The PDK used here is ASAP7 with modified .lib files: the timing, capacitance and power values were changed, while the .lef, .gds and wire RC files are unchanged. All results below are for the modified .lib, and differ from what the original PDK gives.

### config.mk
export PLATFORM = asap7
export DESIGN_NAME = writeback_stage_flat
export DESIGN_NICKNAME = d
export VERILOG_FILES = /design/src/rtl/writeback_stage_pkg.sv /design/src/rtl/writeback_stage_if.sv /design/src/rtl/writeback_stage_wb_decode.sv /design/src/rtl/writeback_stage.sv /design/src/flat_wrapper.sv
export SDC_FILE = /design/constraint.sdc
export NUM_CORES = 1
export LEC_CHECK = 0
export ABC_AREA = 1
export ABC_CLOCK_PERIOD_IN_PS = 270
export BUFFER_PORTS_ARGS = -buffer_cell BUFx2_ASAP7_75t_R
export CAP_MARGIN = 40
export CORE_ASPECT_RATIO = 1.1
export CORE_MARGIN = 2.5
export CORE_UTILIZATION = 40
export CORNER = TC
export DETAILED_ROUTE_END_ITERATION = 7
export PLACE_DENSITY_LB_ADDON = 0.3
export SETUP_SLACK_MARGIN = 50.0
export SLEW_MARGIN = 20
export SYNTH_ARGS = -nofsm -noshare
export SYNTH_HDL_FRONTEND = slang
export SYNTH_SLANG_ARGS = --single-unit
export TC_NLDM_LIB_FILES = /design/modified/asap7sc7p5t_AO_RVT_TT_nldm_211120.lib /design/modified/asap7sc7p5t_INVBUF_RVT_TT_nldm_220122.lib /design/modified/asap7sc7p5t_OA_RVT_TT_nldm_211120.lib /design/modified/asap7sc7p5t_SIMPLE_RVT_TT_nldm_211120.lib /design/modified/asap7sc7p5t_SEQ_RVT_TT_nldm_220123.lib
### constraint.sdc
# times in ps, capacitances in fF
create_clock -name clk -period 270 [get_ports clk]
set_clock_uncertainty 20 [all_clocks]
set_input_delay 13.5 -clock clk [delete_from_list [all_inputs] [get_ports clk]]
set_output_delay 13.5 -clock clk [all_outputs]
set_load 2 [all_outputs]
### src/rtl/writeback_stage_pkg.sv
// Shared CPU definitions: opcode map, writeback FSM states, PSW bit positions.
package writeback_stage_pkg;

    typedef logic [4:0] opcode_t;

    localparam opcode_t OP_MOV       = 5'b00000;
    localparam opcode_t OP_ADD       = 5'b00001;
    localparam opcode_t OP_MUL       = 5'b00011;
    localparam opcode_t OP_DIV       = 5'b00100;
    localparam opcode_t OP_PSW_LAST  = 5'b01010;
    localparam opcode_t OP_REG_LAST  = 5'b01011;
    localparam opcode_t OP_STORE     = 5'b01100;
    localparam opcode_t OP_JMP       = 5'b01101;
    localparam opcode_t OP_BR        = 5'b01110;
    localparam opcode_t OP_EXT_FIRST = 5'b10000;
    localparam opcode_t OP_EXT_LAST  = 5'b10101;
    localparam opcode_t OP_JC        = 5'b10110;
    localparam opcode_t OP_JZ        = 5'b10111;
    localparam opcode_t OP_CALL      = 5'b11000;
    localparam opcode_t OP_CMP       = 5'b11001;
    localparam opcode_t OP_HALT      = 5'b11111;

    typedef enum logic [1:0] {
        ST_IDLE       = 2'd0,
        ST_STORE_WAIT = 2'd1,
        ST_HALTED     = 2'd2
    } wb_state_e;

    localparam int unsigned PSW_ZERO   = 0;
    localparam int unsigned PSW_CARRY  = 1;
    localparam int unsigned PSW_AC     = 2;
    localparam int unsigned PSW_PARITY = 3;

    typedef struct packed {
        logic writes_reg;
        logic is_store;
        logic updates_psw;
        logic is_halt;
        logic wide_result;
    } wb_ctrl_t;

endpackage

### src/rtl/writeback_stage_if.sv
// Execute-to-writeback bus plus the register-file / data-memory write ports.
interface writeback_stage_if #(
    parameter int unsigned REG_AW = 3,
    parameter int unsigned MEM_AW = 4
);
    logic              valid_in;
    logic              ready_out;
    logic [4:0]        opcode;
    logic [REG_AW-1:0] rd;
    logic [MEM_AW-1:0] mem_addr;
    logic [15:0]       result;
    logic              zero_flag;
    logic              carry_flag;
    logic              ac_flag;
    logic              parity_flag;
    logic              mem_ack;
    logic              reg_we;
    logic [REG_AW-1:0] reg_waddr;
    logic [15:0]       reg_wdata;
    logic              mem_we;
    logic [MEM_AW-1:0] mem_waddr;
    logic [7:0]        mem_wdata;
    logic [3:0]        psw;
    logic              halted;
    logic [7:0]        retired;

    modport master (
        output valid_in, opcode, rd, mem_addr, result,
               zero_flag, carry_flag, ac_flag, parity_flag, mem_ack,
        input  ready_out, reg_we, reg_waddr, reg_wdata,
               mem_we, mem_waddr, mem_wdata, psw, halted, retired
    );

    modport slave (
        input  valid_in, opcode, rd, mem_addr, result,
               zero_flag, carry_flag, ac_flag, parity_flag, mem_ack,
        output ready_out, reg_we, reg_waddr, reg_wdata,
               mem_we, mem_waddr, mem_wdata, psw, halted, retired
    );
endinterface

### src/rtl/writeback_stage_wb_decode.sv
// Combinational opcode classifier for the writeback stage.
module wb_decode
    import writeback_stage_pkg::*;
(
    input  logic [4:0] i_opcode,
    output wb_ctrl_t   o_ctrl
);

    // Map each opcode onto the writeback actions it triggers.
    always_comb begin
        o_ctrl             = '0;
        o_ctrl.writes_reg  = (i_opcode <= OP_REG_LAST) ||
                             ((i_opcode >= OP_EXT_FIRST) && (i_opcode <= OP_EXT_LAST));
        o_ctrl.is_store    = (i_opcode == OP_STORE);
        o_ctrl.updates_psw = ((i_opcode >= OP_ADD) && (i_opcode <= OP_PSW_LAST)) ||
                             ((i_opcode >= OP_EXT_FIRST) && (i_opcode <= OP_EXT_LAST)) ||
                             (i_opcode == OP_CMP);
        o_ctrl.is_halt     = (i_opcode == OP_HALT);
        o_ctrl.wide_result = (i_opcode == OP_MUL) || (i_opcode == OP_DIV);
    end

endmodule

### src/rtl/writeback_stage.sv
// Writeback stage: retires instructions into the register file, data memory and PSW.
module writeback_stage
    import writeback_stage_pkg::*;
#(
    parameter int unsigned REG_AW = 3,
    parameter int unsigned MEM_AW = 4
) (
    input logic              clk,
    input logic              reset,
    writeback_stage_if.slave wb
);

    wb_state_e         r_state;
    wb_state_e         w_next_state;
    wb_ctrl_t          w_ctrl;
    logic              w_ready;
    logic              w_accept;
    logic              w_store_done;

    logic              r_reg_we;
    logic [REG_AW-1:0] r_reg_waddr;
    logic [15:0]       r_reg_wdata;
    logic              r_mem_we;
    logic [MEM_AW-1:0] r_mem_waddr;
    logic [7:0]        r_mem_wdata;
    logic [3:0]        r_psw;
    logic [7:0]        r_retired;

    wb_decode u_decode (
        .i_opcode (wb.opcode),
        .o_ctrl   (w_ctrl)
    );

    // FSM state register.
    always_ff @(posedge clk) begin
        if (reset) begin
            r_state <= ST_IDLE;
        end else begin
            r_state <= w_next_state;
        end
    end

    // Next state, handshake and store-completion decode.
    always_comb begin
        w_next_state = r_state;
        w_ready      = 1'b0;
        w_accept     = 1'b0;
        w_store_done = 1'b0;
        case (r_state)
            ST_IDLE: begin
                w_ready  = 1'b1;
                w_accept = wb.valid_in;
                if (wb.valid_in) begin
                    if (w_ctrl.is_halt) begin
                        w_next_state = ST_HALTED;
                    end else if (w_ctrl.is_store) begin
                        w_next_state = ST_STORE_WAIT;
                    end
                end
            end
            ST_STORE_WAIT: begin
                w_store_done = wb.mem_ack;
                if (wb.mem_ack) begin
                    w_next_state = ST_IDLE;
                end
            end
            ST_HALTED: begin
                w_next_state = ST_HALTED;
            end
            default: begin
                w_next_state = ST_IDLE;
            end
        endcase
    end

    // Write strobes, write payloads, PSW and retirement counter.
    always_ff @(posedge clk) begin
        if (reset) begin
            r_reg_we    <= 1'b0;
            r_reg_waddr <= '0;
            r_reg_wdata <= '0;
            r_mem_we    <= 1'b0;
            r_mem_waddr <= '0;
            r_mem_wdata <= '0;
            r_psw       <= '0;
            r_retired   <= '0;
        end else begin
            r_reg_we <= 1'b0;
            if (w_accept && w_ctrl.writes_reg) begin
                r_reg_we    <= 1'b1;
                r_reg_waddr <= wb.rd;
                r_reg_wdata <= w_ctrl.wide_result ? wb.result : {8'h00, wb.result[7:0]};
            end
            if (w_accept && w_ctrl.is_store) begin
                r_mem_we    <= 1'b1;
                r_mem_waddr <= wb.mem_addr;
                r_mem_wdata <= wb.result[7:0];
            end else if (w_store_done) begin
                r_mem_we <= 1'b0;
            end
            if (w_accept && w_ctrl.updates_psw) begin
                r_psw[PSW_ZERO]   <= wb.zero_flag;
                r_psw[PSW_CARRY]  <= wb.carry_flag;
                r_psw[PSW_AC]     <= wb.ac_flag;
                r_psw[PSW_PARITY] <= wb.parity_flag;
            end
            if ((w_accept && !w_ctrl.is_store) || w_store_done) begin
                r_retired <= r_retired + 8'd1;
            end
        end
    end

    assign wb.ready_out = w_ready;
    assign wb.reg_we    = r_reg_we;
    assign wb.reg_waddr = r_reg_waddr;
    assign wb.reg_wdata = r_reg_wdata;
    assign wb.mem_we    = r_mem_we;
    assign wb.mem_waddr = r_mem_waddr;
    assign wb.mem_wdata = r_mem_wdata;
    assign wb.psw       = r_psw;
    assign wb.halted    = (r_state == ST_HALTED);
    assign wb.retired   = r_retired;

endmodule

### src/flat_wrapper.sv
// flat-port wrapper written by rule: the top's interface ports become plain ports
module writeback_stage_flat import writeback_stage_pkg::*;
#(
    parameter int unsigned REG_AW = 3,
    parameter int unsigned MEM_AW = 4
)
  (clk, reset, wb_valid_in, wb_opcode, wb_rd, wb_mem_addr, wb_result, wb_zero_flag, wb_carry_flag, wb_ac_flag, wb_parity_flag, wb_mem_ack, wb_ready_out, wb_reg_we, wb_reg_waddr, wb_reg_wdata, wb_mem_we, wb_mem_waddr, wb_mem_wdata, wb_psw, wb_halted, wb_retired);
  writeback_stage_if #(.REG_AW(REG_AW), .MEM_AW(MEM_AW)) wb_i ();
  input logic clk;
  input logic reset;
  input wire logic [$bits(wb_i.valid_in)-1:0] wb_valid_in;
  input wire logic [$bits(wb_i.opcode)-1:0] wb_opcode;
  input wire logic [$bits(wb_i.rd)-1:0] wb_rd;
  input wire logic [$bits(wb_i.mem_addr)-1:0] wb_mem_addr;
  input wire logic [$bits(wb_i.result)-1:0] wb_result;
  input wire logic [$bits(wb_i.zero_flag)-1:0] wb_zero_flag;
  input wire logic [$bits(wb_i.carry_flag)-1:0] wb_carry_flag;
  input wire logic [$bits(wb_i.ac_flag)-1:0] wb_ac_flag;
  input wire logic [$bits(wb_i.parity_flag)-1:0] wb_parity_flag;
  input wire logic [$bits(wb_i.mem_ack)-1:0] wb_mem_ack;
  output wire logic [$bits(wb_i.ready_out)-1:0] wb_ready_out;
  output wire logic [$bits(wb_i.reg_we)-1:0] wb_reg_we;
  output wire logic [$bits(wb_i.reg_waddr)-1:0] wb_reg_waddr;
  output wire logic [$bits(wb_i.reg_wdata)-1:0] wb_reg_wdata;
  output wire logic [$bits(wb_i.mem_we)-1:0] wb_mem_we;
  output wire logic [$bits(wb_i.mem_waddr)-1:0] wb_mem_waddr;
  output wire logic [$bits(wb_i.mem_wdata)-1:0] wb_mem_wdata;
  output wire logic [$bits(wb_i.psw)-1:0] wb_psw;
  output wire logic [$bits(wb_i.halted)-1:0] wb_halted;
  output wire logic [$bits(wb_i.retired)-1:0] wb_retired;
  assign wb_i.valid_in = wb_valid_in;
  assign wb_i.opcode = wb_opcode;
  assign wb_i.rd = wb_rd;
  assign wb_i.mem_addr = wb_mem_addr;
  assign wb_i.result = wb_result;
  assign wb_i.zero_flag = wb_zero_flag;
  assign wb_i.carry_flag = wb_carry_flag;
  assign wb_i.ac_flag = wb_ac_flag;
  assign wb_i.parity_flag = wb_parity_flag;
  assign wb_i.mem_ack = wb_mem_ack;
  assign wb_ready_out = wb_i.ready_out;
  assign wb_reg_we = wb_i.reg_we;
  assign wb_reg_waddr = wb_i.reg_waddr;
  assign wb_reg_wdata = wb_i.reg_wdata;
  assign wb_mem_we = wb_i.mem_we;
  assign wb_mem_waddr = wb_i.mem_waddr;
  assign wb_mem_wdata = wb_i.mem_wdata;
  assign wb_psw = wb_i.psw;
  assign wb_halted = wb_i.halted;
  assign wb_retired = wb_i.retired;
  writeback_stage #(.REG_AW(REG_AW), .MEM_AW(MEM_AW)) u_core (.clk(clk), .reset(reset), .wb(wb_i));
endmodule
### asap7_excerpts/config.mk
# From asap7/config.mk (excerpt)
# A value set with ?= is a default, which the design's own settings replace.
export DONT_USE_CELLS          = *x1p*_ASAP7* *xp*_ASAP7*
export DONT_USE_CELLS          += SDF* ICG*
export IO_PLACER_H             ?= M4
export IO_PLACER_V             ?= M5
export MIN_ROUTING_LAYER       ?= M2
export MIN_CLK_ROUTING_LAYER   ?= M4
export MAX_ROUTING_LAYER       ?= M7
### asap7_excerpts/tech.lef
# From asap7/lef/asap7_tech_1x_201209.lef (excerpt)
LAYER M1
  TYPE ROUTING ;
  DIRECTION VERTICAL ;
  PITCH 0.036 ;
  WIDTH 0.018 ;
END M1
LAYER M2
  TYPE ROUTING ;
  DIRECTION HORIZONTAL ;
  WIDTH 0.018 ;
  PITCH 0.045 0.036 ;
END M2
LAYER M3
  TYPE ROUTING ;
  DIRECTION VERTICAL ;
  PITCH 0.036 ;
  WIDTH 0.018 ;
END M3
LAYER M4
  TYPE ROUTING ;
  DIRECTION HORIZONTAL ;
  PITCH 0.048 ;
  WIDTH 0.024 ;
END M4
LAYER M5
  TYPE ROUTING ;
  DIRECTION VERTICAL ;
  PITCH 0.048 ;
  WIDTH 0.024 ;
END M5
LAYER M6
  TYPE ROUTING ;
  DIRECTION HORIZONTAL ;
  PITCH 0.064 ;
  WIDTH 0.032 ;
END M6
LAYER M7
  TYPE ROUTING ;
  DIRECTION VERTICAL ;
  PITCH 0.064 ;
  WIDTH 0.032 ;
  TYPE ROUTING ;
  DIRECTION VERTICAL ;
END M7
# From asap7/lef/asap7sc7p5t_28_R_1x_220121a.lef (excerpt)
SITE asap7sc7p5t
  CLASS CORE ;
  SIZE 0.054 BY 0.270 ;
END asap7sc7p5t
### asap7_excerpts/setRC.tcl
# From asap7/setRC.tcl (excerpt)
# kohm/um and fF/um, for estimates until the routed wires are extracted.
set_layer_rc -layer M2 -resistance 4.62311E-02 -capacitance 1.84542E-01
set_layer_rc -layer M3 -resistance 3.63251E-02 -capacitance 1.53955E-01
set_layer_rc -layer M4 -resistance 2.03083E-02 -capacitance 1.89434E-01
set_layer_rc -layer M5 -resistance 1.93005E-02 -capacitance 1.71593E-01
set_layer_rc -layer M6 -resistance 1.18619E-02 -capacitance 1.76146E-01
set_layer_rc -layer M7 -resistance 1.25311E-02 -capacitance 1.47030E-01
set_wire_rc -signal -resistance 3.23151E-02 -capacitance 1.73323E-01
set_wire_rc -clock -resistance 5.13971E-02 -capacitance 1.44549E-01
### asap7_excerpts/modified/cells.lib
/* modified .lib: these are not the original PDK's values */
/* An excerpt, not the whole library; the values are the modified ones that the flow read. It holds,
   for a selection of cell families, the type with the most instances after synthesis of run 1. It
   also covers part of the worst setup path after synthesis of run 1. Delay tables are given for
   some arcs of that path, cut to the rows and columns near its slews and loads. Of an arc's
   conditions, only those that set its delay on the path are kept. Further tables are examples, with
   their first few index points only. Units and nominal conditions, the same in each file, are given
   once. Other cells, attributes and tables are omitted. */
/* /design/modified/asap7sc7p5t_AO_RVT_TT_nldm_211120.lib (modified) */
library (asap7sc7p5t_AO_RVT_TT_nldm_211120) {
  delay_model : table_lookup;
  capacitive_load_unit (1,ff);
  leakage_power_unit : "1pW";
  time_unit : "1ps";
  voltage_unit : "1V";
  nom_voltage : 0.7;
  lu_table_template (delay_template_7x7_x1) {
    variable_1 : input_net_transition;
    variable_2 : total_output_net_capacitance;
  }
  power_lut_template (power_template_7x7_x1) {
    variable_1 : input_transition_time;
    variable_2 : total_output_net_capacitance;
  }
  cell (AOI21x1_ASAP7_75t_R) {
    area : 0.11664;
    leakage_power () {
      value : 109.185;
    }
    pin (Y) {
      direction : output;
      function : "(!A1 * !B) + (!A2 * !B)";
      max_capacitance : 23.04;
      timing () {
        related_pin : "A2";
        timing_sense : negative_unate;
        timing_type : combinational;
        cell_rise (delay_template_7x7_x1) {
          index_1 ("5, 10, 20");
          index_2 ("0.72, 1.44");
          values ( \
            "6.86978, 8.76528", \
            "7.78855, 9.70743", \
            "9.45792, 11.5037" \
          );
        }
      }
      internal_power () {
        related_pin : "B";
        when : "(!A1 * !A2)";
        rise_power (power_template_7x7_x1) {
          index_1 ("5, 10");
          index_2 ("0.36, 0.72, 1.44");
          values ( \
            "0.220682, 0.224115, 0.228305", \
            "0.215683, 0.219954, 0.223818" \
          );
        }
      }
    }
    pin (A1) {
      direction : input;
      capacitance : 1.25715;
      rise_capacitance : 1.24168;
      fall_capacitance : 1.25715;
    }
    pin (A2) {
      direction : input;
      capacitance : 1.08852;
      rise_capacitance : 1.08852;
      fall_capacitance : 1.08759;
    }
    pin (B) {
      direction : input;
      capacitance : 1.28184;
      rise_capacitance : 1.28184;
      fall_capacitance : 1.27961;
    }
  }
}
/* /design/modified/asap7sc7p5t_INVBUF_RVT_TT_nldm_220122.lib (modified) */
library (asap7sc7p5t_INVBUF_RVT_TT_nldm_211120) {
  lu_table_template (delay_template_7x7_x1) {
    variable_1 : input_net_transition;
    variable_2 : total_output_net_capacitance;
  }
  power_lut_template (power_template_7x7_x1) {
    variable_1 : input_transition_time;
    variable_2 : total_output_net_capacitance;
  }
  cell (BUFx6f_ASAP7_75t_R) {
    area : 0.1458;
    leakage_power () {
      value : 241.47;
    }
    pin (Y) {
      direction : output;
      function : "A";
      max_capacitance : 184.32;
      timing () {
        related_pin : "A";
        timing_sense : positive_unate;
        timing_type : combinational;
        cell_fall (delay_template_7x7_x1) {
          index_1 ("5, 10, 20, 40");
          index_2 ("2.88, 5.76, 11.52");
          values ( \
            "14.2702, 16.2939, 19.6777", \
            "15.9172, 17.9426, 21.3332", \
            "19.1344, 21.131, 24.522", \
            "24.5463, 26.6421, 30.1509" \
          );
        }
      }
    }
    pin (A) {
      direction : input;
      capacitance : 1.7201;
      rise_capacitance : 1.71842;
      fall_capacitance : 1.7201;
    }
  }
  cell (INVx1_ASAP7_75t_R) {
    area : 0.04374;
    leakage_power () {
      value : 28.6489;
    }
    pin (Y) {
      direction : output;
      function : "!A";
      max_capacitance : 46.08;
      timing () {
        related_pin : "A";
        timing_sense : negative_unate;
        timing_type : combinational;
        cell_rise (delay_template_7x7_x1) {
          index_1 ("5, 10");
          index_2 ("0.72, 1.44");
          values ( \
            "5.87108, 8.36506", \
            "7.39446, 9.87351" \
          );
        }
      }
      internal_power () {
        related_pin : "A";
        rise_power (power_template_7x7_x1) {
          index_1 ("5, 10");
          index_2 ("0.72, 1.44");
          values ( \
            "0.0899662, 0.0923202", \
            "0.0860154, 0.0882361" \
          );
        }
      }
    }
    pin (A) {
      direction : input;
      capacitance : 0.669522;
      rise_capacitance : 0.669522;
      fall_capacitance : 0.669219;
    }
  }
}
/* /design/modified/asap7sc7p5t_OA_RVT_TT_nldm_211120.lib (modified) */
library (asap7sc7p5t_OA_RVT_TT_nldm_211120) {
  lu_table_template (delay_template_7x7_x1) {
    variable_1 : input_net_transition;
    variable_2 : total_output_net_capacitance;
  }
  cell (OA21x2_ASAP7_75t_R) {
    area : 0.10206;
    leakage_power () {
      value : 131.588;
    }
    pin (Y) {
      direction : output;
      function : "(A1 * B) + (A2 * B)";
      max_capacitance : 92.16;
      timing () {
        related_pin : "B";
        timing_sense : positive_unate;
        timing_type : combinational;
        when : "(A1 * !A2)";
        cell_fall (delay_template_7x7_x1) {
          index_1 ("10, 20");
          index_2 ("2.88, 5.76");
          values ( \
            "13.234, 16.3771", \
            "15.4284, 18.5838" \
          );
        }
      }
    }
    pin (A1) {
      direction : input;
      capacitance : 0.832026;
      rise_capacitance : 0.820717;
      fall_capacitance : 0.832026;
    }
    pin (A2) {
      direction : input;
      capacitance : 0.877337;
      rise_capacitance : 0.875886;
      fall_capacitance : 0.877337;
    }
    pin (B) {
      direction : input;
      capacitance : 0.858981;
      rise_capacitance : 0.858981;
      fall_capacitance : 0.847667;
    }
  }
}
/* /design/modified/asap7sc7p5t_SIMPLE_RVT_TT_nldm_211120.lib (modified) */
library (asap7sc7p5t_SIMPLE_RVT_TT_nldm_211120) {
  lu_table_template (delay_template_7x7_x1) {
    variable_1 : input_net_transition;
    variable_2 : total_output_net_capacitance;
  }
  cell (AND2x2_ASAP7_75t_R) {
    area : 0.08748;
    leakage_power () {
      value : 92.8673;
    }
    pin (Y) {
      direction : output;
      function : "(A * B)";
      max_capacitance : 92.16;
      timing () {
        related_pin : "A";
        timing_sense : positive_unate;
        timing_type : combinational;
        cell_rise (delay_template_7x7_x1) {
          index_1 ("5, 10, 20");
          index_2 ("1.44, 2.88, 5.76");
          values ( \
            "19.033, 22.5426, 28.6403", \
            "20.2194, 23.7184, 29.8396", \
            "22.4805, 25.9736, 32.0792" \
          );
        }
      }
    }
    pin (A) {
      direction : input;
      capacitance : 0.550992;
      rise_capacitance : 0.550992;
      fall_capacitance : 0.535917;
    }
    pin (B) {
      direction : input;
      capacitance : 0.600007;
      rise_capacitance : 0.599668;
      fall_capacitance : 0.600007;
    }
  }
  cell (NAND2x1_ASAP7_75t_R) {
    area : 0.08748;
    leakage_power () {
      value : 55.6537;
    }
    pin (Y) {
      direction : output;
      function : "(!A) + (!B)";
      max_capacitance : 46.08;
    }
    pin (A) {
      direction : input;
      capacitance : 1.16842;
      rise_capacitance : 1.16842;
      fall_capacitance : 1.12569;
    }
    pin (B) {
      direction : input;
      capacitance : 1.16859;
      rise_capacitance : 1.16683;
      fall_capacitance : 1.16859;
    }
  }
  cell (NAND3x1_ASAP7_75t_R) {
    area : 0.16038;
    pin (Y) {
      direction : output;
      function : "(!A) + (!B) + (!C)";
      max_capacitance : 46.08;
      timing () {
        related_pin : "B";
        timing_sense : negative_unate;
        timing_type : combinational;
        cell_rise (delay_template_7x7_x1) {
          index_1 ("40, 80");
          index_2 ("1.44, 2.88");
          values ( \
            "15.9346, 19.6734", \
            "21.7833, 26.8738" \
          );
        }
      }
    }
    pin (A) {
      direction : input;
      capacitance : 1.52642;
      rise_capacitance : 1.52514;
      fall_capacitance : 1.52642;
    }
    pin (B) {
      direction : input;
      capacitance : 1.48719;
      rise_capacitance : 1.48719;
      fall_capacitance : 1.42446;
    }
    pin (C) {
      direction : input;
      capacitance : 1.42544;
      rise_capacitance : 1.42544;
      fall_capacitance : 1.35679;
    }
  }
  cell (NOR2x1_ASAP7_75t_R) {
    area : 0.08748;
    leakage_power () {
      value : 75.4978;
    }
    pin (Y) {
      direction : output;
      function : "(!A * !B)";
      max_capacitance : 46.08;
    }
    pin (A) {
      direction : input;
      capacitance : 1.02139;
      rise_capacitance : 0.983018;
      fall_capacitance : 1.02139;
    }
    pin (B) {
      direction : input;
      capacitance : 1.03752;
      rise_capacitance : 1.03752;
      fall_capacitance : 1.035;
    }
  }
  cell (NOR2x2_ASAP7_75t_R) {
    area : 0.1458;
    pin (Y) {
      direction : output;
      function : "(!A * !B)";
      max_capacitance : 92.16;
      timing () {
        related_pin : "B";
        timing_sense : negative_unate;
        timing_type : combinational;
        cell_fall (delay_template_7x7_x1) {
          index_1 ("10, 20");
          index_2 ("5.76, 11.52, 23.04");
          values ( \
            "11.2203, 17.6673, 30.4481", \
            "13.6113, 20.0179, 32.7797" \
          );
        }
      }
    }
    pin (A) {
      direction : input;
      capacitance : 1.96941;
      rise_capacitance : 1.89989;
      fall_capacitance : 1.96941;
    }
    pin (B) {
      direction : input;
      capacitance : 2.09185;
      rise_capacitance : 2.09185;
      fall_capacitance : 2.08439;
    }
  }
  cell (XOR2x2_ASAP7_75t_R) {
    area : 0.16038;
    leakage_power () {
      value : 232.116;
    }
    pin (Y) {
      direction : output;
      function : "(A * !B) + (!A * B)";
      max_capacitance : 92.16;
      timing () {
        related_pin : "A";
        timing_sense : positive_unate;
        timing_type : combinational;
        when : "!B";
        cell_rise (delay_template_7x7_x1) {
          index_1 ("5, 10, 20");
          index_2 ("1.44, 2.88, 5.76");
          values ( \
            "14.7823, 17.2893, 21.5859", \
            "15.5564, 18.0617, 22.3582", \
            "16.9918, 19.4854, 23.7669" \
          );
        }
      }
    }
    pin (A) {
      direction : input;
      capacitance : 1.0958;
      rise_capacitance : 0.998585;
      fall_capacitance : 1.0958;
    }
    pin (B) {
      direction : input;
      capacitance : 1.15672;
      rise_capacitance : 1.15672;
      fall_capacitance : 1.14756;
    }
  }
}
/* /design/modified/asap7sc7p5t_SEQ_RVT_TT_nldm_220123.lib (modified) */
library (asap7sc7p5t_SEQ_RVT_TT_nldm_220123) {
  lu_table_template (delay_template_7x7) {
    variable_1 : input_net_transition;
    variable_2 : total_output_net_capacitance;
  }
  power_lut_template (passive_power_template_7x1) {
    variable_1 : input_transition_time;
  }
  cell (DFFHQNx1_ASAP7_75t_R) {
    area : 0.2916;
    leakage_power () {
      value : 255.008;
    }
    pin (QN) {
      direction : output;
      function : "IQN";
      max_capacitance : 46.08;
      timing () {
        related_pin : "CLK";
        timing_sense : non_unate;
        timing_type : rising_edge;
        cell_fall (delay_template_7x7) {
          index_1 ("5, 10");
          index_2 ("2.88, 5.76, 11.52");
          values ( \
            "42.4403, 51.3873, 66.242", \
            "43.6918, 52.6391, 67.4901" \
          );
        }
      }
    }
    pin (CLK) {
      direction : input;
      capacitance : 0.50322;
      rise_capacitance : 0.502935;
      fall_capacitance : 0.50322;
      internal_power () {
        when : "(!D * !QN)";
        fall_power (passive_power_template_7x1) {
          index_1 ("5, 10, 20");
          values ( \
            "0.453331, 0.45062, 0.44596" \
          );
        }
      }
    }
    pin (D) {
      direction : input;
      capacitance : 0.592351;
      rise_capacitance : 0.592351;
      fall_capacitance : 0.589048;
    }
    ff (IQN,IQNN) {
      clocked_on : "CLK";
      next_state : "!D";
    }
  }
}
Results with the modified .lib:
Cells and area after synthesis of run 1, for the excerpt's cell types --
Instances and area:
- INVx1 | number 75, area 3.280 um^2
- AOI21x1 | number 48, area 5.599 um^2
- DFFHQNx1 | number 47, area 13.705 um^2
- NAND2x1 | number 36, area 3.149 um^2
- NOR2x1 | number 28, area 2.449 um^2
- OA21x2 | number 27, area 2.756 um^2
- BUFx6f | number 4, area 0.583 um^2
- NOR2x2 | number 4, area 0.583 um^2
- NAND3x1 | number 3, area 0.481 um^2
- XOR2x2 | number 2, area 0.321 um^2
- AND2x2 | number 1, area 0.087 um^2
- other types (11) | number 37, area 3.747 um^2
- total | number 312, area 36.742 um^2

Worst setup path after synthesis of run 1, arc by arc --
Ideal clock, no wire load.
Start of the path: kind register to register, launch clock arrival 0.0 ps
Arc by arc:
- DFFHQNx1 | pins CLK->QN, edges rise->fall, input transition 0.0 ps, load capacitance 7.29 fF, cell delay 54.1 ps, arrival at the output 54.1 ps
- NAND3x1 | pins B->Y, edges fall->rise, input transition 45.1 ps, load capacitance 2.09 fF, cell delay 18.5 ps, arrival at the output 72.5 ps
- NOR2x2 | pins B->Y, edges rise->fall, input transition 19.9 ps, load capacitance 6.61 fF, cell delay 14.5 ps, arrival at the output 87.1 ps
- OA21x2 | pins B->Y, edges fall->fall, input transition 19.1 ps, load capacitance 4.34 fF, cell delay 16.8 ps, arrival at the output 103.9 ps
- BUFx6f | pins A->Y, edges fall->fall, input transition 12.8 ps, load capacitance 10.97 fF, cell delay 21.9 ps, arrival at the output 125.8 ps
- AOI21x1 | pins A2->Y, edges fall->rise, input transition 15.4 ps, load capacitance 0.86 fF, cell delay 9.1 ps, arrival at the output 134.9 ps
- OA21x2 | pins B->Y, edges rise->rise, input transition 13.3 ps, load capacitance 0.59 fF, cell delay 13.1 ps, arrival at the output 148.0 ps
At the end point: data arrival time 148.0 ps, required time 241.5 ps, setup slack 93.5 ps

Results with the modified .lib:
==> results.env, run 1 <==
RUN_STATUS='completed'
GRT_REMAINING_OVERFLOW=0
GLOBAL_ROUTE.USAGE.TOTAL_PCT=5.11
WORSTREGTOREGCELLS=5
MAX_STAGE_DELAY_PS=64
CLKSLEWWORSTSETUPHOLDPATHS_PS=39
SYNTH_SEQ_CELLS=47
TIMING.FINAL.MAX_SLEW_VIOLATIONS=0
FINALHOLDVIOLCOUNT=0
GPL.FINAL_WEIGHTED_CONGESTION=0.518
YS_SEQ_AREA_SHARE_PCT=37.3
MAXSLEWHEADROOM_PCT=64.8
PLACE.DETAILED.INSTANCES=457
FP.COREAREA_UM2=88.2
DETAIL_ROUTE.VIAS_PER_CELL=5.24
CTS_INSERTED_BUFFERS=5
DIE-WIDTH_UM=14.1
POST_SYNTH_INSTANCE_AREA_UM2=36.7
GRT_MAX_DEGREE=32
CRIT_PATH_FREQUENT_CELL='OA21x2_ASAP7_75t_R'
FMAX_MHz=4640
CPLARGESTDELAYFAMILY='compound AO/OA/AOI/OAI gates'
RSZ0062_AT_GRT='no'
POWERDENSITY_nW_PER_UM2=6840
TIMING.CRITICAL_PATH.CELLS='NAND3x1 -> NOR2x2 -> OA21x2 -> AOI21x1 -> OA21x2'
FIRST_GLOBAL_VIAS=3021
WORST_SLEW_PIN_SLEW_PS=113
CTS.HOLD.BUFFERS_ADDED=101
DRT-INITIAL-DRC-COUNT=56
TIMING.REG2REG.SETUP_SLACK_PS=54
POST-LAYOUT-TOTAL-POWER_uW=368
SYNTHESIS.NETS=348
STDCELL_AREA_UM2=53.7
POST_CTS_RESIZED=0
HOLDCRITPATHCLASS='in2reg'
WORST_IR_DROP_VDD_mV=2.20
REQUIRED_PS=296
SYNTHCELLS=312
FILLER_CELL_COUNT=483
CRIT_PATH_START_KIND='flip-flop'
DIE-AREA_UM2=213
CRITICAL_PATH.SLOWEST_CELL='DFFHQNx1_ASAP7_75t_R'
GRT_PASS1_WL_UM=1410
YOSYSWARNINGS=1
N_ANTENNA_CELL=0
DR_TOTAL_VIAS=3109
SYN_AREA_PER_CELL_UM2=0.118
NUMPORTBUFFERS=82
FINAL_CELL_COUNT_NO_FILL=593
IOPINCOUNT=83
CTS_POST_SETUP_BUFFERS_INSERTED=0
FIN_CRIT_PS=216
FIN_CRIT_SH_PCT=79.8
REG_TO_REG_START='u_core.r_state[1]'
MAX_CAP_VIOL_COUNT=0
POST_ROUTE_CELLS_DRIVE_ABOVE_1_SHARE_PCT=49.9
WL_UM=901
TRITONCTS='done'
TNS_PS=0
POST-ROUTE-DRC-COUNT=0
NUMCLOCKSINKS=47
FINAL_WORST_HOLD_SLACK_PS=4.27
SYNTHTOLAYOUTAREAGROWTH_PCT=46.3
CLOCK_PATH_BUFFERS=2
CTS-ROOT-BUF='BUFx2_ASAP7_75t_R'
INITIAL_CORE_UTIL_PCT=41.7
DRTANTENNAVIOLNETS=0
FINALCOREUTILIZATION_PCT=60.9
POWER.STATIC_LEAKAGE_nW=37.5
DETAILEDPLACE.WORSTSLACK_PS=68.5
FIN_WS_PS=54.4
CRITICAL_PATH_CLASS='reg2reg'
PLACEMENTROWS=36
CRITICAL_PATH.N_BUFFERS_INVERTERS=0
HPWLAFTERDP_UM=633
HOLDPATHSTAGES=5
WHS_ENDPOINT='u_core.wb.psw[3]'
CTS_H_TREE_LVLS=2
WORSTSETUPENDPOINTTYPE='flip-flop'
CLOCK_LATENCY_PS=54
TIMING.RR.END='u_core.wb.reg_waddr[2]'
CHIPHEIGHT_UM=15.1
SYNTHDISTINCTLIBCELLS=22
SETUP_VIOL=0
CRITICAL_PATH_ARRIVAL_PS=242
FINISH.NET_COUNT=556
DRT_PASS1_ITERATIONS=2
CP_MAX_FO=30
WORST_HOLD_STARTPOINT='reset'
POST_DRT_WL_PER_CELL_UM=1.52
PLACED_AREA_UM2=43.9
[worst max path at each step]
stage	slack, ps	depth (start not counted)	endpoint	from
floorplan	93	6	u_core.wb.reg_wdata[1]	u_core.r_state[1]
global placement	70	5	u_core.wb.reg_wdata[3]	u_core.r_state[1]
detailed placement	68	5	u_core.wb.reg_wdata[6]	u_core.r_state[1]
CTS	62	3	wb_ready_out	u_core.r_state[1]
global route	50	5	u_core.wb.reg_waddr[2]	u_core.r_state[1]
finish	54	5	u_core.wb.reg_waddr[2]	u_core.r_state[1]
[cells in the final DEF (no fill, tap or decap)]
cell type,count
AND2x2_ASAP7_75t_R,1
AND3x1_ASAP7_75t_R,1
AO21x1_ASAP7_75t_R,14
AOI211x1_ASAP7_75t_R,1
AOI21x1_ASAP7_75t_R,48
BUFx2_ASAP7_75t_R,215
BUFx6f_ASAP7_75t_R,1
DFFHQNx1_ASAP7_75t_R,47
INVx1_ASAP7_75t_R,76
INVx2_ASAP7_75t_R,3
INVx3_ASAP7_75t_R,3
NAND2x1_ASAP7_75t_R,36
NAND2x2_ASAP7_75t_R,4
NAND3x1_ASAP7_75t_R,3
NOR2x1_ASAP7_75t_R,28
NOR2x2_ASAP7_75t_R,4
NOR3x1_ASAP7_75t_R,2
OA21x2_ASAP7_75t_R,27
OAI21x1_ASAP7_75t_R,5
XOR2x2_ASAP7_75t_R,2
[state kept, by name, summed over array words and instances, names as in the netlist]
name                 cells
u_core.wb.psw            4
u_core.wb.reg_we         1
u_core.wb.mem_wdata      8
u_core.wb.reg_waddr      3
u_core.wb.mem_waddr      4
u_core.r_state           2
u_core.wb.mem_we         1
u_core.wb.retired        8
u_core.wb.reg_wdata     16
[worst register-to-register path: stages (launching register included)]
cell and delay, ps:
DFFHQNx1_ASAP7_75t_R 64, NAND3x1_ASAP7_75t_R 20, NOR2x2_ASAP7_75t_R 15, OA21x2_ASAP7_75t_R 41
AOI21x1_ASAP7_75t_R 32, OA21x2_ASAP7_75t_R 15
[cell families after synthesis]
logic type	share of synthesized area, %
AOI/OAI and AO/OA	28.1
xor gates and xnor gates	0.873
and+or+nand+nor	21.1
buffers and inverters	12.6
DFF	37.3
[synth_stat cells (all sizes together)]
cell type	instances	area share (%)
XOR2	2	0.87
INV	79	9.6
AOI21	48	15
NAND3	3	1.3
AO21	14	3.3
NAND2	40	10
DFFHQN	47	37
BUF	10	3.0
NOR3	2	0.87
OAI21	5	1.6
AOI211	1	0.48
NOR2	32	8.3
AND2	1	0.24
AND3	1	0.24
OA21	27	7.5
[area by class of cell]
class	count	area [um2]	area share, %
clock buffers	5	0.365	0.678
clock inverters	3	0.190	0.353
inverters	79	3.53	6.57
multi-input cells	176	18.4	34.2
flip-flops and latches	47	13.7	25.5
well taps	72	2.10	3.91
repair buffers	211	15.5	28.8
[routing by layer]
metal  up-vias  wire length [um]  global-route usage [%]
M2        1562               302                    9.16
M4          55                75                    2.27
M7           -                 0                       0
M1        1364                 -                       -
M6           0                 0                       0
M3         128               457                    10.8
M5           0                66                    2.62
[power breakdown]
| part | internal [mW] | switching [mW] | total [mW] |
|---|---|---|---|
| clock network | 0.0174 | 0.0727 | 0.0901 |
| registers | 0.169 | 0.00446 | 0.174 |
| logic | 0.0401 | 0.0634 | 0.104 |
| total | 0.227 | 0.141 | 0.368 |
No activity file was read; power rests on OpenSTA's default activity.
==> run 2: changes to the inputs <==
--- a/config.mk
+++ b/config.mk
@@ -5,8 +5,8 @@
 export SDC_FILE = /design/constraint.sdc
 export NUM_CORES = 1
 export LEC_CHECK = 0
-export ABC_AREA = 1
-export ABC_CLOCK_PERIOD_IN_PS = 270
+export ABC_AREA = 0
+export ABC_CLOCK_PERIOD_IN_PS = 220
 export BUFFER_PORTS_ARGS = -buffer_cell BUFx2_ASAP7_75t_R
 export CAP_MARGIN = 40
 export CORE_ASPECT_RATIO = 1.1
==> constraint.sdc (replaced) <==
# times in ps, capacitances in fF
create_clock -name clk -period 220 [get_ports clk]
set_clock_uncertainty 20 [all_clocks]
set_input_delay 11 -clock clk [delete_from_list [all_inputs] [get_ports clk]]
set_output_delay 11 -clock clk [all_outputs]
set_load 2 [all_outputs]
Results with the modified .lib:
==> run 2 against run 1 <==
Effect of this change:
- combinational power grew 14%
- final cell count shrank 13%
- setup slack got worse by 49 ps
- cell area is 7.4% lower
- fmax grew 0.43%
- routed wire length fell by 1.6%
- die area fell by 12%
- largest power group unchanged
==> results.env, run 2 <==
RUN_STATUS='completed'  # unchanged
NUMCLOCKSINKS=47  # unchanged
POST-LAYOUT-TOTAL-POWER_uW=455  # was 368 uW
CTS_INSERTED_BUFFERS=5  # unchanged
SYNTH.TOP_CELLS.BY_AREA='DFFHQNx1_ASAP7_75t_R 45%, OA211x2_ASAP7_75t_R 12%, NAND2x1_ASAP7_75t_R 8.9%'  # was DFFHQNx1_ASAP7_75t_R 37%, AOI21x1_ASAP7_75t_R 15%, INVx1_ASAP7_75t_R 8.9%
SYNTHTOLAYOUTAREAGROWTH_PCT=64.1  # was 46.3%
HPWLAFTERDP_UM=575  # was 633 um
CP_MAX_FO=7  # was 30
REQUIRED_PS=246  # was 296 ps
TRITONCTS='done'  # unchanged
YS_SEQ_AREA_SHARE_PCT=45.2  # was 37.3%
CLKSLEWWORSTSETUPHOLDPATHS_PS=43  # was 39 ps
INITIAL_CORE_UTIL_PCT=41.2  # was 41.7%
GRT_REMAINING_OVERFLOW=0  # unchanged
POST_SYNTH_INSTANCE_AREA_UM2=30.3  # was 36.7 um2
SYNTH_TOP_AREA_CELL='DFFHQNx1_ASAP7_75t_R'  # unchanged
MAX_STAGE_DELAY_PS=52  # was 64 ps
FP.COREAREA_UM2=73.6  # was 88.2 um2
GPL.FINAL_WEIGHTED_CONGESTION=0.515  # was 0.518
YOSYSWARNINGS=1  # unchanged
DIE-WIDTH_UM=13.3  # was 14.1 um
FILLER_CELL_COUNT=392  # was 483
SYNTHDISTINCTLIBCELLS=26  # was 22
CRITICAL_PATH_CLASS='reg2reg'  # unchanged
RSZ0062_AT_GRT='yes'  # was no
TIMING.CRITICAL_PATH.CELLS='AND2x4 -> NAND2x2 -> OR3x2 -> BUFx10 -> NAND2x2 -> OA211x2'  # was NAND3x1 -> NOR2x2 -> OA21x2 -> AOI21x1 -> OA21x2
CTS-ROOT-BUF='BUFx2_ASAP7_75t_R'  # unchanged
CRIT_PATH_FREQUENT_CELL='NAND2x2_ASAP7_75t_R'  # was OA21x2_ASAP7_75t_R
DIE-AREA_UM2=188  # was 213 um2
WL_UM=887  # was 901 um
LAYOUT.CELLS.MOST_COMMON='BUFx2_ASAP7_75t_R'  # unchanged
GRT_PASS1_WL_UM=1320  # was 1410 um
POWER.STATIC_LEAKAGE_nW=37.4  # was 37.5 nW
SYN_AREA_PER_CELL_UM2=0.129  # was 0.118 um2
CRIT_PATH_START_KIND='flip-flop'  # unchanged
SYNTHESIS.NETS=271  # was 348
CTS_H_TREE_LVLS=2  # unchanged
SETUP_VIOL=0  # unchanged
DETAILEDPLACE.WORSTSLACK_PS=9.89  # was 68.5 ps
PLACE.DETAILED.INSTANCES=382  # was 457
CRITICAL_PATH.SLOWEST_CELL='DFFHQNx1_ASAP7_75t_R'  # unchanged
PLACEMENTROWS=33  # was 36
MAXSLEWHEADROOM_PCT=78.8  # was 64.8%
POST_DRT_WL_PER_CELL_UM=1.72  # was 1.52 um
DR_WL_M4_UM=62  # was 75 um
FINAL_CELL_COUNT_NO_FILL=517  # was 593
FMAX_MHz=4660  # was 4640 MHz
HOLDCRITPATHCLASS='in2reg'  # unchanged
LARGEST_REGISTER_FF_COUNT=16  # unchanged
CRITICAL_PATH.N_BUFFERS_INVERTERS=1  # was 0
MAX_CAP_VIOL_COUNT=0  # unchanged
FIRST_GLOBAL_VIAS=2707  # was 3,021
NUMPORTBUFFERS=82  # unchanged
GRT_MAX_DEGREE=42  # was 32
N_ANTENNA_CELL=0  # unchanged
DRT-INITIAL-DRC-COUNT=51  # was 56
CHIPHEIGHT_UM=14.1  # was 15.1 um
WORSTSETUPENDPOINTTYPE='flip-flop'  # unchanged
POST_SYNTH_MOST_FREQUENT_CELLS='50 x INVx1_ASAP7_75t_R, 47 x DFFHQNx1_ASAP7_75t_R, 31 x NAND2x1_ASAP7_75t_R, 31 x OA211x2_ASAP7_75t_R, 14 x AND2x2_ASAP7_75t_R'  # was 75 x INVx1_ASAP7_75t_R, 48 x AOI21x1_ASAP7_75t_R, 47 x DFFHQNx1_ASAP7_75t_R
DR_TOTAL_VIAS=2849  # was 3,109
POST_ROUTE_CELLS_DRIVE_ABOVE_1_SHARE_PCT=68.5  # was 49.9%
FIN_CRIT_SH_PCT=97.6  # was 79.8%
DETAIL_ROUTE.WIRELENGTH.M2_UM=323  # was 302 um
SYNTHCELLS=235  # was 312
CLOCK_PATH_BUFFERS=2  # unchanged
M3ROUTEDLENGTH_UM=410  # was 457 um
WORST_SLEW_PIN_SLEW_PS=67.8  # was 113 ps
FIN_WS_PS=5.34  # was 54.4 ps
SYNTH_FF_TYPE='DFFHQNx1_ASAP7_75t_R'  # unchanged
FIN_CRIT_PS=215  # was 216 ps
WORST_IR_DROP_VDD_mV=3.45  # was 2.20 mV
POWERDENSITY_nW_PER_UM2=9140  # was 6840 nW/um2
SYNTH.MOST_COMMON_CELL='INVx1_ASAP7_75t_R'  # unchanged
LAYOUT.CELLS.MOST_COMMON_LIST='188 x BUFx2_ASAP7_75t_R, 47 x DFFHQNx1_ASAP7_75t_R, 42 x INVx1_ASAP7_75t_R, 31 x OA211x2_ASAP7_75t_R, 28 x NAND2x1_ASAP7_75t_R'  # was 215 x BUFx2_ASAP7_75t_R, 76 x INVx1_ASAP7_75t_R, 48 x AOI21x1_ASAP7_75t_R, 47 x DFFHQNx1_ASAP7_75t_R, 36 x NAND2x1_ASAP7_75t_R
FINALHOLDVIOLCOUNT=0  # unchanged
TIMING.FINAL.MAX_SLEW_VIOLATIONS=0  # unchanged
ASYNC_RESET_FF_SHARE_PCT=0  # unchanged
GLOBAL_ROUTE.USAGE.TOTAL_PCT=5.39  # was 5.11%
DRT_PASS1_ITERATIONS=4  # was 2
FINISH.NET_COUNT=486  # was 556
SYNTH_TOP_AREA_SHARE_PCT=45.2  # was 37.3%
SYNTH_SEQ_CELLS=47  # unchanged
CRITICAL_PATH_ARRIVAL_PS=240  # was 242 ps
CLOCK_LATENCY_PS=55  # was 54 ps
POST-ROUTE-DRC-COUNT=0  # unchanged
DRTANTENNAVIOLNETS=0  # unchanged
DETAIL_ROUTE.VIAS_PER_CELL=5.51  # was 5.24
CPLARGESTDELAYFAMILY='simple AND/OR/NAND/NOR gates'  # was compound AO/OA/AOI/OAI gates
IOPINCOUNT=83  # unchanged
run 2: cell count changes in the layout (fill, tap and decap cells not counted), moves of 22 or more:
cell	delta
BUFx3_ASAP7_75t_R	+26
OA211x2_ASAP7_75t_R	+31
AOI21x1_ASAP7_75t_R	-44
NOR2x1_ASAP7_75t_R	-26
INVx1_ASAP7_75t_R	-34
OA21x2_ASAP7_75t_R	-22
BUFx2_ASAP7_75t_R	-27
run 2: final cells by class:
| cell class | instances | area (um2) | share of cell area (%) |
|---|---|---|---|
| Multi-Input combinational cell | 126 | 13.9 | 28.0 |
| Inverter | 50 | 2.33 | 4.69 |
| Sequential cell | 47 | 13.7 | 27.5 |
| Timing Repair Buffer | 220 | 17.2 | 34.6 |
| Tap cell | 66 | 1.92 | 3.87 |
| Clock buffer | 6 | 0.481 | 0.967 |
| Clock inverter | 2 | 0.175 | 0.352 |
run 2: timing repair:
item / 4_1_cts / 5_1_grt
pin swaps: 7 / 3
setup buffers: 8 / 7
gates cloned: 3 / 0
endpoints found under the setup margin: 56 / 60
hold buffers: 101 / 8
resized for setup: 29 / 14
endpoints found under the hold margin: 42 / 8
run 2: cells by family after synthesis:
logic type,synth area share [%]
AOI/OAI and AO/OA,20.1
xor gates and xnor gates,1.59
and+or+nand+nor,21.8
buffers and inverters,11.3
DFF,45.2
run 2: report_power, final:
part / switching (mW) / total (mW) / internal, mW
registers: 0.00723 / 0.216 / 0.208
logic: 0.0607 / 0.119 / 0.0582
clock network: 0.0926 / 0.120 / 0.0276
total: 0.161 / 0.455 / 0.294
run 2: per-stage QoR:
stage / utilization (%) / area (um2) / hold slack, ps / TNS, ps
finish: 67.6 / 49.7 / 1.79 / 0
global route: 67.6 / 49.7 / 0.663 / -0.886
CTS: 65.3 / 48.1 / -7.88 / 0
detailed placement: 52.2 / 38.5 / 15.9 / 0
global placement: 52.2 / 38.5 / 15.8 / 0
floorplan: - / 30.6 / 1.20 / 0
run 2: per-layer routing:
metal | vias up | GRT usage, % | part of all wire (%)
M1 | 1191 | - | -
M2 | 1455 | 10.8 | 36
M3 | 143 | 10.6 | 46
M4 | 60 | 1.87 | 7.0
M5 | 0 | 2.99 | 10
M6 | 0 | 0 | 0
M7 | - | 0 | 0
run 2: final timing paths:
path / to / startpoint / depth (start not counted) / slack (ps)
setup / recovery: u_core.wb.mem_wdata[2] / u_core.r_state[0] / 6 / 5
hold / removal: u_core.wb.retired[1] / wb_opcode[3] / 6 / 2
setup reg to reg: u_core.wb.mem_wdata[2] / u_core.r_state[0] / 6 / 5
hold reg to reg: u_core.wb.mem_we / u_core.wb.mem_we / 2 / 26
run 2: tightest hold or removal path, stage by stage:
cell and delay, ps:
BUFx2_ASAP7_75t_R 21, NAND2x1_ASAP7_75t_R 8, OA21x2_ASAP7_75t_R 17, NOR2x2_ASAP7_75t_R 12
OA21x2_ASAP7_75t_R 15, NOR3x1_ASAP7_75t_R 8
==> run 3: changes to the inputs <==
--- a/config.mk
+++ b/config.mk
@@ -15,6 +15,7 @@
 export CORNER = TC
 export DETAILED_ROUTE_END_ITERATION = 7
 export PLACE_DENSITY_LB_ADDON = 0.3
+export RECOVER_POWER = 100
 export SETUP_SLACK_MARGIN = 50.0
 export SLEW_MARGIN = 20
 export SYNTH_ARGS = -nofsm -noshare
Results with the modified .lib:
==> run 3 against run 2 <==
Effect of this change:
- die area unchanged
- combinational power about the same
- register-to-register slack about the same
- final cell count unchanged
- via count about the same
- cell area down 0.53%
- first-iteration DRC count down 5.9%
==> results.env, run 3 (synthesis gave the netlist of run 2 again) <==
RUN_STATUS='completed'  # unchanged
INITIAL_CORE_UTIL_PCT=41.2  # unchanged
DRT-INITIAL-DRC-COUNT=48  # was 51
LAYOUT.CELLS.MOST_COMMON_LIST='197 x BUFx2_ASAP7_75t_R, 47 x DFFHQNx1_ASAP7_75t_R, 46 x INVx1_ASAP7_75t_R, 31 x OA211x2_ASAP7_75t_R, 28 x NAND2x1_ASAP7_75t_R'  # was 188 x BUFx2_ASAP7_75t_R, 47 x DFFHQNx1_ASAP7_75t_R, 42 x INVx1_ASAP7_75t_R, 31 x OA211x2_ASAP7_75t_R, 28 x NAND2x1_ASAP7_75t_R
TRITONCTS='done'  # unchanged
HPWLAFTERDP_UM=575  # unchanged
POST_ROUTE_CELLS_DRIVE_ABOVE_1_SHARE_PCT=67.6  # was 68.5%
FILLER_CELL_COUNT=395  # was 392
DRTANTENNAVIOLNETS=0  # unchanged
WHS_ENDPOINT='u_core.wb.retired[6]'  # was u_core.wb.retired[1]
CTS-ROOT-BUF='BUFx2_ASAP7_75t_R'  # unchanged
POST-ROUTE-DRC-COUNT=0  # unchanged
GRT_MAX_DEGREE=42  # unchanged
DIE-WIDTH_UM=13.3  # unchanged
TIMING.RR.END='u_core.wb.mem_wdata[2]'  # unchanged
LARGEST_REGISTER_FF_COUNT=16  # unchanged
CLOCK_PATH_BUFFERS=2  # unchanged
CLKSLEWWORSTSETUPHOLDPATHS_PS=43  # about the same
REG_TO_REG_START='u_core.r_state[0]'  # unchanged
CRITICAL_PATH_ARRIVAL_PS=240  # about the same
TNS_PS=0  # unchanged
POWERDENSITY_nW_PER_UM2=9180  # was 9140 nW/um2
CP_MAX_FO=7  # unchanged
MAX_STAGE_DELAY_PS=52  # about the same
GLOBAL_ROUTE.USAGE.TOTAL_PCT=5.39  # unchanged
WL_UM=887  # unchanged
TIMING.CRITICAL_PATH.CELLS='AND2x4 -> NAND2x2 -> OR3x2 -> BUFx10 -> NAND2x2 -> OA211x2'  # unchanged
FIRST_GLOBAL_VIAS=2707  # unchanged
POWER.STATIC_LEAKAGE_nW=36.8  # was 37.4 nW
TIMING.FINAL.MAX_SLEW_VIOLATIONS=0  # unchanged
POST_DRT_WL_PER_CELL_UM=1.72  # unchanged
CRIT_PATH_FREQUENT_CELL='NAND2x2_ASAP7_75t_R'  # unchanged
FP.COREAREA_UM2=73.6  # unchanged
PLACEMENTROWS=33  # unchanged
FIN_CRIT_PS=215  # about the same
IOPINCOUNT=83  # unchanged
WORST_IR_DROP_VDD_mV=3.46  # was 3.45 mV
NUMCLOCKSINKS=47  # unchanged
CHIPHEIGHT_UM=14.1  # unchanged
CLOCK_LATENCY_PS=55  # about the same
RSZ0062_AT_GRT='yes'  # unchanged
DETAIL_ROUTE.VIAS_PER_CELL=5.51  # about the same
DR_TOTAL_VIAS=2850  # was 2,849
DRT_PASS1_ITERATIONS=4  # unchanged
FINISH.NET_COUNT=486  # unchanged
CTS_H_TREE_LVLS=2  # unchanged
FINALHOLDVIOLCOUNT=0  # unchanged
GRT_PASS1_WL_UM=1320  # unchanged
CTS_INSERTED_BUFFERS=5  # unchanged
SYNTHTOLAYOUTAREAGROWTH_PCT=63.3  # was 64.1%
GPL.FINAL_WEIGHTED_CONGESTION=0.515  # unchanged
TIMING.REG2REG.SETUP_SLACK_PS=5  # about the same
GRT_REMAINING_OVERFLOW=0  # unchanged
WORST_HOLD_STARTPOINT='wb_opcode[3]'  # unchanged
HOLDPATHSTAGES=6  # unchanged
FIN_CRIT_SH_PCT=97.7  # was 97.6%
FINAL_WORST_HOLD_SLACK_PS=1.66  # was 1.79 ps
N_ANTENNA_CELL=0  # unchanged
FMAX_MHz=4650  # was 4660 MHz
CRITICAL_PATH_CLASS='reg2reg'  # unchanged
LAYOUT.CELLS.MOST_COMMON='BUFx2_ASAP7_75t_R'  # unchanged
DIE-AREA_UM2=188  # unchanged
NUMPORTBUFFERS=82  # unchanged
CRIT_PATH_START_KIND='flip-flop'  # unchanged
CRITICAL_PATH.SLOWEST_CELL='DFFHQNx1_ASAP7_75t_R'  # unchanged
WORST_SLEW_PIN_SLEW_PS=67.8  # about the same
WORSTSETUPENDPOINTTYPE='flip-flop'  # unchanged
SETUP_VIOL=0  # unchanged
POST-LAYOUT-TOTAL-POWER_uW=454  # was 455 uW
REQUIRED_PS=246  # about the same
WORSTREGTOREGCELLS=6  # unchanged
MAX_CAP_VIOL_COUNT=0  # unchanged
MAXSLEWHEADROOM_PCT=78.8  # about the same
HOLDCRITPATHCLASS='in2reg'  # unchanged
==> run 3: cell types whose count changed in the layout (fill, tap and decap cells not counted) <==
cell                delta
BUFx2_ASAP7_75t_R      +9
BUFx3_ASAP7_75t_R      -8
BUFx6f_ASAP7_75t_R     -1
INVx1_ASAP7_75t_R      +4
INVx2_ASAP7_75t_R      -3
INVx3_ASAP7_75t_R      -1
==> run 3: how the worst max path moves through the flow <==
stage                                     from                       to  slack, ps  depth (start not counted)
final                        u_core.r_state[0]   u_core.wb.mem_wdata[2]          5                          6
after global routing         u_core.r_state[0]   u_core.wb.reg_waddr[2]       -0.6                          6
after CTS                    u_core.r_state[0]   u_core.wb.reg_waddr[2]          8                          6
after detailed placement     u_core.r_state[1]  u_core.wb.reg_wdata[13]         10                          6
after global placement       u_core.r_state[1]  u_core.wb.reg_wdata[11]         12                          6
after floorplan           u_core.wb.retired[0]     u_core.wb.retired[7]          7                          4
==> run 3: power breakdown <==
group / internal [mW] / total, mW / switching [mW]
logic: 0.0577 / 0.118 / 0.0607
registers: 0.208 / 0.215 / 0.00714
clock network: 0.0276 / 0.120 / 0.0928
==> run 3: critical path, delay by kind of cell (launching register included) <==
kind | cells | cell delay, ps
AND/OR/NAND/NOR | 4 | 85
flip-flops | 1 | 52
buffers and inverters | 1 | 29
AO/OA/AOI/OAI | 1 | 15
==> run 3: stage by stage <==
stage	cell area [um2]	setup slack (ps)	instances	utilization, %
5_1_grt	49.5	-0.649	517	67.2
3_3_place_gp	38.5	12.5	382	52.2
2_1_floorplan	30.6	7.22	235	-
3_5_place_dp	38.5	9.89	382	52.2
4_1_cts	48.1	7.92	502	65.3
6_report	49.5	5.15	517	67.2
==> run 3: per-layer routing <==
metal	global-route usage, %	part of all wire [%]	wire length [um]
M2	10.8	36	323
M3	10.6	46	410
M4	1.87	7.0	62
M5	2.99	10	91
M6	0	0	0
M7	0	0	0
==> run 3: final cells by class <==
cell class                 instances  area, um2  area share [%]
timing repair buffer             220       17.0            34.4
multi-input combinational        126       13.9            28.1
sequential                        47       13.7            27.7
inverter                          50       2.26            4.57
tap                               66       1.92            3.89
clock buffer                       6      0.481           0.972
clock inverter                     2      0.175           0.354
==> run 3: timing repair <==
item | CTS | global route
gates resized for setup | 29 | 14
endpoints found under the setup margin | 56 | 60
pin swaps | 7 | 3
cloned | 3 | 0
hold buffers | 101 | 8
endpoints found under the hold margin | 42 | 8
setup buffers | 8 | 7
